**config.mk**
```make
export PLATFORM = ihp-sg13g2
export DESIGN_NAME = reorder_buffer
export DESIGN_NICKNAME = d
export VERILOG_FILES = /design/src/rtl/reorder_buffer_pkg.sv /design/src/rtl/reorder_buffer.sv
export SDC_FILE = /design/constraint.sdc
export NUM_CORES = 2
export LEC_CHECK = 0
export BUFFER_PORTS_ARGS = -buffer_cell sg13g2_buf_4
export CAP_MARGIN = 10
export CORE_MARGIN = 20
export CORE_UTILIZATION = 45
export DETAILED_ROUTE_END_ITERATION = 10
export PLACE_DENSITY_LB_ADDON = 0.3
export SLEW_MARGIN = 10
export SYNTH_ARGS = -nofsm -noshare
export SYNTH_HDL_FRONTEND = slang
export SYNTH_SLANG_ARGS = --single-unit
```
**constraint.sdc**
```tcl
create_clock -name clk -period 45.6 [get_ports clk]
set_input_delay 4.56 -clock clk [delete_from_list [all_inputs] [get_ports clk]]
set_output_delay 4.56 -clock clk [all_outputs]
set_load 0.005 [all_outputs]
```
**src/rtl/reorder_buffer_pkg.sv**
```systemverilog
// Shared constants for the reorder buffer: depth, index width and op type encodings.
package reorder_buffer_pkg;

  localparam int ROB_DEPTH = 16;
  localparam int ROB_IDX_W = 4;

  localparam logic [1:0] TYPE_NORMAL = 2'd0;
  localparam logic [1:0] TYPE_BRANCH = 2'd1;
  localparam logic [1:0] TYPE_JALR   = 2'd2;
  localparam logic [1:0] TYPE_STORE  = 2'd3;

  // Branch writeback carries the actual direction in bit 0.
  function automatic logic is_mispredict(logic [1:0] ty, logic taken, logic pred);
    return (ty == TYPE_BRANCH) && (taken != pred);
  endfunction

endpackage

```
**src/rtl/reorder_buffer.sv**
```systemverilog
// 16-entry reorder buffer: in-order issue, out-of-order writeback, in-order commit,
// with a one-cycle deferred flush on branch mispredict.
module reorder_buffer
  import reorder_buffer_pkg::*;
(
  input  logic                 clk,
  input  logic                 rst,
  input  logic                 rdy,
  input  logic                 issue_valid,
  input  logic [4:0]           issue_dest,
  input  logic [1:0]           issue_type,
  input  logic                 issue_pred_jump,
  input  logic [31:0]          issue_next_pc,
  input  logic [31:0]          issue_alt_pc,
  output logic [3:0]           issue_rename,
  output logic                 full,
  input  logic                 alu_wb_valid,
  input  logic [3:0]           alu_wb_rename,
  input  logic [31:0]          alu_wb_value,
  input  logic                 lsb_wb_valid,
  input  logic [3:0]           lsb_wb_rename,
  input  logic [31:0]          lsb_wb_value,
  output logic                 commit_flag,
  output logic [31:0]          commit_value,
  output logic [3:0]           commit_rename,
  output logic [4:0]           commit_dest,
  output logic                 commit_is_jalr,
  output logic [31:0]          jalr_next_pc,
  output logic                 commit_is_branch,
  output logic                 commit_is_store,
  output logic                 cdb_flush,
  output logic [31:0]          flush_pc
);

  logic [ROB_DEPTH-1:0] valid_q, valid_d, ready_q, ready_d, pred_q, pred_d;
  logic [1:0]           type_q    [ROB_DEPTH];
  logic [1:0]           type_d    [ROB_DEPTH];
  logic [4:0]           dest_q    [ROB_DEPTH];
  logic [4:0]           dest_d    [ROB_DEPTH];
  logic [31:0]          value_q   [ROB_DEPTH];
  logic [31:0]          value_d   [ROB_DEPTH];
  logic [31:0]          next_pc_q [ROB_DEPTH];
  logic [31:0]          next_pc_d [ROB_DEPTH];
  logic [31:0]          alt_pc_q  [ROB_DEPTH];
  logic [31:0]          alt_pc_d  [ROB_DEPTH];

  logic [ROB_IDX_W-1:0] head_q, head_d, tail_q, tail_d;
  logic [ROB_IDX_W:0]   count_q, count_d;
  logic                 flush_pending_q, flush_pending_d;
  logic                 do_issue, do_commit;

  logic        commit_flag_q, commit_flag_d, cdb_flush_q, cdb_flush_d;
  logic [31:0] commit_value_q, commit_value_d, jalr_next_pc_q, jalr_next_pc_d;
  logic [31:0] flush_pc_q, flush_pc_d;
  logic [3:0]  commit_rename_q, commit_rename_d;
  logic [4:0]  commit_dest_q, commit_dest_d;
  logic        commit_is_jalr_q, commit_is_jalr_d;
  logic        commit_is_branch_q, commit_is_branch_d;
  logic        commit_is_store_q, commit_is_store_d;

  assign full         = (count_q == (ROB_IDX_W + 1)'(ROB_DEPTH));
  assign issue_rename = tail_q;

  assign do_issue  = rdy && issue_valid && !full && !flush_pending_q;
  assign do_commit = rdy && (count_q != '0) && valid_q[head_q] && ready_q[head_q]
                     && !flush_pending_q;

  always_comb begin
    valid_d            = valid_q;
    ready_d            = ready_q;
    pred_d             = pred_q;
    type_d             = type_q;
    dest_d             = dest_q;
    value_d            = value_q;
    next_pc_d          = next_pc_q;
    alt_pc_d           = alt_pc_q;
    head_d             = head_q;
    tail_d             = tail_q;
    count_d            = count_q;
    flush_pending_d    = flush_pending_q;
    commit_flag_d      = 1'b0;
    cdb_flush_d        = 1'b0;
    commit_value_d     = commit_value_q;
    commit_rename_d    = commit_rename_q;
    commit_dest_d      = commit_dest_q;
    commit_is_jalr_d   = commit_is_jalr_q;
    commit_is_branch_d = commit_is_branch_q;
    commit_is_store_d  = commit_is_store_q;
    jalr_next_pc_d     = jalr_next_pc_q;
    flush_pc_d         = flush_pc_q;

    if (rdy && flush_pending_q) begin
      valid_d         = '0;
      ready_d         = '0;
      head_d          = '0;
      tail_d          = '0;
      count_d         = '0;
      flush_pending_d = 1'b0;
      cdb_flush_d     = 1'b1;
    end else if (rdy) begin
      // LSB first so an ALU writeback to the same rename overrides it.
      if (lsb_wb_valid && valid_q[lsb_wb_rename]) begin
        ready_d[lsb_wb_rename] = 1'b1;
        value_d[lsb_wb_rename] = lsb_wb_value;
      end
      if (alu_wb_valid && valid_q[alu_wb_rename]) begin
        ready_d[alu_wb_rename] = 1'b1;
        value_d[alu_wb_rename] = alu_wb_value;
      end
      if (do_commit) begin
        commit_flag_d      = 1'b1;
        commit_value_d     = value_q[head_q];
        commit_rename_d    = head_q;
        commit_dest_d      = dest_q[head_q];
        commit_is_jalr_d   = (type_q[head_q] == TYPE_JALR);
        commit_is_branch_d = (type_q[head_q] == TYPE_BRANCH);
        commit_is_store_d  = (type_q[head_q] == TYPE_STORE);
        jalr_next_pc_d     = next_pc_q[head_q];
        valid_d[head_q]    = 1'b0;
        ready_d[head_q]    = 1'b0;
        head_d             = head_q + ROB_IDX_W'(1);
        if (is_mispredict(type_q[head_q], value_q[head_q][0], pred_q[head_q])) begin
          flush_pending_d = 1'b1;
          flush_pc_d      = alt_pc_q[head_q];
        end
      end
      if (do_issue) begin
        valid_d[tail_q]   = 1'b1;
        ready_d[tail_q]   = 1'b0;
        pred_d[tail_q]    = issue_pred_jump;
        type_d[tail_q]    = issue_type;
        dest_d[tail_q]    = issue_dest;
        next_pc_d[tail_q] = issue_next_pc;
        alt_pc_d[tail_q]  = issue_alt_pc;
        tail_d            = tail_q + ROB_IDX_W'(1);
      end
      count_d = count_q + (ROB_IDX_W + 1)'(do_issue) - (ROB_IDX_W + 1)'(do_commit);
    end
  end

  always_ff @(posedge clk or posedge rst) begin
    if (rst) begin
      valid_q            <= '0;
      ready_q            <= '0;
      pred_q             <= '0;
      type_q             <= '{default: '0};
      dest_q             <= '{default: '0};
      value_q            <= '{default: '0};
      next_pc_q          <= '{default: '0};
      alt_pc_q           <= '{default: '0};
      head_q             <= '0;
      tail_q             <= '0;
      count_q            <= '0;
      flush_pending_q    <= 1'b0;
      commit_flag_q      <= 1'b0;
      cdb_flush_q        <= 1'b0;
      commit_value_q     <= '0;
      commit_rename_q    <= '0;
      commit_dest_q      <= '0;
      commit_is_jalr_q   <= 1'b0;
      commit_is_branch_q <= 1'b0;
      commit_is_store_q  <= 1'b0;
      jalr_next_pc_q     <= '0;
      flush_pc_q         <= '0;
    end else begin
      valid_q            <= valid_d;
      ready_q            <= ready_d;
      pred_q             <= pred_d;
      type_q             <= type_d;
      dest_q             <= dest_d;
      value_q            <= value_d;
      next_pc_q          <= next_pc_d;
      alt_pc_q           <= alt_pc_d;
      head_q             <= head_d;
      tail_q             <= tail_d;
      count_q            <= count_d;
      flush_pending_q    <= flush_pending_d;
      commit_flag_q      <= commit_flag_d;
      cdb_flush_q        <= cdb_flush_d;
      commit_value_q     <= commit_value_d;
      commit_rename_q    <= commit_rename_d;
      commit_dest_q      <= commit_dest_d;
      commit_is_jalr_q   <= commit_is_jalr_d;
      commit_is_branch_q <= commit_is_branch_d;
      commit_is_store_q  <= commit_is_store_d;
      jalr_next_pc_q     <= jalr_next_pc_d;
      flush_pc_q         <= flush_pc_d;
    end
  end

  assign commit_flag      = commit_flag_q;
  assign commit_value     = commit_value_q;
  assign commit_rename    = commit_rename_q;
  assign commit_dest      = commit_dest_q;
  assign commit_is_jalr   = commit_is_jalr_q;
  assign jalr_next_pc     = jalr_next_pc_q;
  assign commit_is_branch = commit_is_branch_q;
  assign commit_is_store  = commit_is_store_q;
  assign cdb_flush        = cdb_flush_q;
  assign flush_pc         = flush_pc_q;

endmodule
```
### Word-level counts from Yosys, hierarchy flattened

Index checks and enable logic that the tools add are counted.

| storage, ports and cells | value |
|---|---|
| flip-flop bits (word level) | 1820 |
| output and inout port bits | 115 |

| cells by class | value |
|---|---|
| add/subtract/negate cells | 4 |
| $lt $le $gt $ge | 15 |
| equal/unequal tests | 5 |
| muxes and demuxes | 88 |
| bitwise gates (word level) | 13 |
| reduce and logical (&&, ||, !) cells | 32 |

Operator list:

| cell | count |
|---|---|
| bitwise mux 512 bit | 4 |
| 2-to-1 mux 512 bit | 4 |
| binary-select mux 32 bit (select 4 bit) | 3 |
| demux 32 bit (select 4 bit) | 3 |
| 2-to-1 mux 16 bit | 18 |
| 2-to-1 mux 32 bit | 9 |
| bitwise mux 80 bit | 1 |
| bitwise AND 16 bit | 3 |
| bitwise OR 16 bit | 3 |
| bitwise mux 32 bit | 1 |
| NOT 16 bit | 2 |
| 2-to-1 mux 5 bit | 5 |
| 2-to-1 mux 4 bit | 6 |
| binary-select mux 1 bit (select 4 bit) | 5 |
| binary-select mux 5 bit (select 4 bit) | 1 |
| demux 5 bit (select 4 bit) | 1 |
| >= comparator 5 bit (second input constant) | 4 |
| < comparator 4 x 5 -> 1 bit (second input constant) | 4 |
| NOT 4 -> 5 bit | 4 |
| logical AND 1 bit | 18 |
| 2-to-1 mux 1 bit | 17 |
| bitwise mux 16 bit | 1 |
| demux 1 bit (select 4 bit) | 4 |
| >= comparator 4 x 1 -> 1 bit (second input constant) | 4 |
| 18 further kinds | 32 |

### Depth between registers and ports, before layout

| logic depth | value |
|---|---|
| depth after elaboration | 20 |
| mapped depth | 13 |
| mapped depth without buffers | 8 |

### Least setup slack after synthesis

Ideal clock, no wire load.

| path | value |
|---|---|
| path type | input port to flip-flop |
| from | input rdy |
| to | register flush_pc_q[10] (netlist: flush_pc[10]) |
| arrival time | 5690 ps |
| path slack | 39788 ps |
| stages | 11 |
| path buffers | 4 |
| cell sequence | buf_8 > nor2b_2 > o21ai_1 > nor3_1 > a22oi_1 > buf_8 > nor4_2 > and2_2 > buf_16 > buf_16 > mux2_1 |

| on the way | value |
|---|---|
| cells in the longest elaborated chain, start to end | 5 |
| elaborated cells between the ends (all ways) | 7 |
| those cells by class | 1 x bitwise; 6 x reduce/logical |

Ends and longest elaborated chain:

| element | RTL line | RTL |
|---|---|---|
| start: declaration | reorder_buffer.sv:8 | `input logic rdy,` |
| logical AND 1 bit (3 in a row) | reorder_buffer.sv:65 | `assign do_commit = rdy && (count_q != '0) && valid_q[head_q] && ready_q[head_q]` |
| logical AND 1 bit | reorder_buffer.sv:66 | `&& !flush_pending_q;` |
| AND reduction 4 bit (no source line) (*) | n/a |  |
| end signal: assignment | reorder_buffer.sv:187 | `flush_pc_q <= flush_pc_d;` |
| end: declaration | reorder_buffer.sv:54 | `logic [31:0] flush_pc_q, flush_pc_d;` |

Every way passes the cells marked *; elsewhere a longest branch is shown, timed or not.
A chain may end at the register's enable or synchronous reset.

==> impl_metrics.toml <==
[setup_path]
required_ns = 45.86
crit_chain = "buf_4 > inv_1 > buf_1 > buf_1 > buf_1 > buf_1 > buf_1 > buf_1 > buf_1 > buf_1 > buf_1 > buf_1 > buf_1"
worst-path-buf-inv = 13
crit_family = "buffers and inverters"
reg2reg_from = "head_q[0]"
crit_slowest_cell = "buf_1"
crit_start = "rst"
max_stage_delay_ns = 0.30
cp-start-kind = "primary input"
endpoint_kind = "asynchronous set/reset pin"
cp_common_cell = "buf_1"
critPathKind = "in -> async"
worstPathArrival_ns = 7.23
worstPathMaxFanout = 8

[clock_tree]
clk_latency_ns = 0.47
cts_hold_buf = 0
cts_tree = "done"
cts-root-buf = "buf_16"
path_clk_slew_ns = 0.02
cts-resized-gates = 0
clock-sinks = 1820
cts_made_buffers = 309
ctsLongestPathBuffers = 4
cts_setup_buffers = 0
htree_num_levels = 6

[floorplan]
die_x_um = 644
dieArea_um2 = 415000
die_h_um = 644
coreArea_um2 = 363000
start_util = 0.453
row_count = 159
tap-cell-count = 0
ioPinCount = 265

[sta]
drv_slew = 0
rsz0062_at_grt = "false"
finalHoldViolations = 0
fmax_ghz = 0.143
finalWorstSetupSlack_ns = 38.63
finalCritPeriodShare = 0.153
finalCriticalPeriod_ns = 6.97
holdWs_ns = 0.280
setup_viol = 0
finalSetupTns_ns = 0
maxSlewHeadroom = 0.661
clock-skew-final_ns = 0.0377
drv_fanout = 1
worstMarginPinSlew_ns = 0.849

[routing]
viasPerCell = 7.45
vias = 54400
wl_um = 338000
firstDrtPassIters = 5
dr.first_iter.drc_count = 2592
wl_metal3_um = 159000
postRouteAntennaNets = 0
drcViolationCount = 0
metal4_length_um = 6110
metal2_length_um = 173000
wire_per_inst_um = 46.3

[placement]
place_ws_ns = 38.08
routabilityCongestion = 0.494
port-buffer-count = 264
dp_hpwl_um = 250000

[worst_hold_path]
hold_class = "reg -> reg"
holdCritStartpoint = "value_q[216]"

[synthesis]
ys_seq_area_frac = 0.543
syn_inst = 6354
syn-num-nets = 6504
syn_avg_cell_area_um2 = 25.9
netlist_area_um2 = 164000
synthFlopType = "dfrbpq_1"
ys_types = 41
ys_ff_latch = 1820
yosys_warnings = 1

[run_status]
status = "finished, violations left"
failed_checks = "max-fanout violations"

[grt]
grt_pass1_vias = 59100
grt.total_usage = 0.102
grt_remaining_overflow = 0
antenna_found_initial = 1
grt_max_degree = 17
grt_pass1_wl_um = 496000

[job]
maxCapViolCount = 0

[power]
leakagePower_nw = 12800
power_mw = 6.37
pwr_density_cell_nw_per_um2 = 35.1
ir_drop_mv = 0.450

[layout]
layout_common_cells = "dfrbpq_1, mux2_1, buf_1"
drive_above_1_share = 0.0847
fillers = 18700
post-route-util = 0.500
nets = 7423
syn_to_final_growth_pct = 10.5
layout_commonest_cell = "dfrbpq_1"
[stage by stage]
step,area [um^2],instances
after global routing,182000,7301
final,182000,7302
after detailed placement,166000,6962
after floorplan,164000,6354
after global placement,166000,6962
after CTS,182000,7300
[kinds of logic (layout without fill, tap and decap cells)]
group,after synthesis,count (layout),synth area share
XOR/XNOR,5,5,0.000442
other,0,2,0
buffers and inverters,860,1806,0.0640
flip-flops,1820,1820,0.543
AND/OR/NAND/NOR,736,736,0.0380
multiplexers,2302,2302,0.319
AO/OA/AOI/OAI,631,631,0.0358
[state kept, by name, indices dropped and copies added, names as in the netlist, 5 cells and up]
name	flops
alt_pc_q	512
commit_dest	5
commit_value	32
count_q	5
dest_q	80
flush_pc	32
jalr_next_pc	32
next_pc_q	512
pred_q	16
ready_q	16
type_q	32
valid_q	16
value_q	512
[cell type report]
cell class | count | area, um^2 | area share
multi-input cells | 3674 | 64600 | 0.356
inverters | 31 | 189 | 0.00104
flip-flops and latches | 1820 | 89200 | 0.491
clock buffers | 337 | 15300 | 0.0842
repair buffers | 1437 | 12300 | 0.0680
clock inverters | 1 | 10.9 | 0.0000600
diodes | 2 | 10.9 | 0.0000600
[path summary, 6_finish.rpt]
kind                                    end  depth (start not counted)  slack (ns)
max                             value_q[22]                         13       38.63
min                            value_q[216]                          2        0.28
max reg2reg                commit_value[24]                         11       41.35
min reg2reg                    value_q[216]                          2        0.28
max in group clk                  dest_q[5]                         12       38.71
min in group asynchronous     alt_pc_q[128]                          2        4.52
[worst register-to-register path: stages, from the launching register on]
cell,delay (ns)
dfrbpq_1,0.30
buf_1,0.35
buf_1,0.40
buf_1,0.42
buf_1,0.36
buf_1,0.33
buf_1,0.41
buf_1,0.40
buf_1,0.41
mux4_1,0.35
mux4_1,0.24
mux2_1,0.14
[cells in the mapped netlist (3+ instances only)]
cell type,n,share of area
dfrbpq_1,1820,0.54
mux2_1,1770,0.20
mux4_1,532,0.12
buf_1,353,0.016
a21oi_1,340,0.019
o21ai_1,242,0.013
nor2b_1,238,0.013
nand2_1,232,0.010
buf_4,198,0.017
buf_2,140,0.0077
buf_8,121,0.017
nor2_1,116,0.0051
and2_1,46,0.0025
inv_1,28,0.00093
nand2b_1,22,0.0012
a22oi_1,19,0.0013
a21o_1,18,0.0014
buf_16,17,0.0047
or2_1,16,0.00088
nand3_1,13,0.00072
a221oi_1,11,0.00097
nor3_1,10,0.00055
nand4_1,7,0.00046
and4_1,5,0.00044
nor3_2,5,0.00050
and3_1,4,0.00031
nand3b_1,4,0.00031
nor4_1,4,0.00027
or4_1,4,0.00035
xnor2_1,4,0.00035
nor4_2,3,0.00040
or3_1,3,0.00023
[layer usage]
metal	track usage	vias up	part of all wire
Metal1	-	26800	-
Metal2	0.238	26700	0.51
Metal3	0.176	841	0.47
Metal4	0.000934	15	0.018
Metal5	0	-	0.00029
[power by group]
group / switching (mW) / internal, mW
clock network: 0.518 / 1.07
logic: 0.556 / 0.931
registers: 0.230 / 3.05
Note: power is estimated with default switching activity, not from simulation.
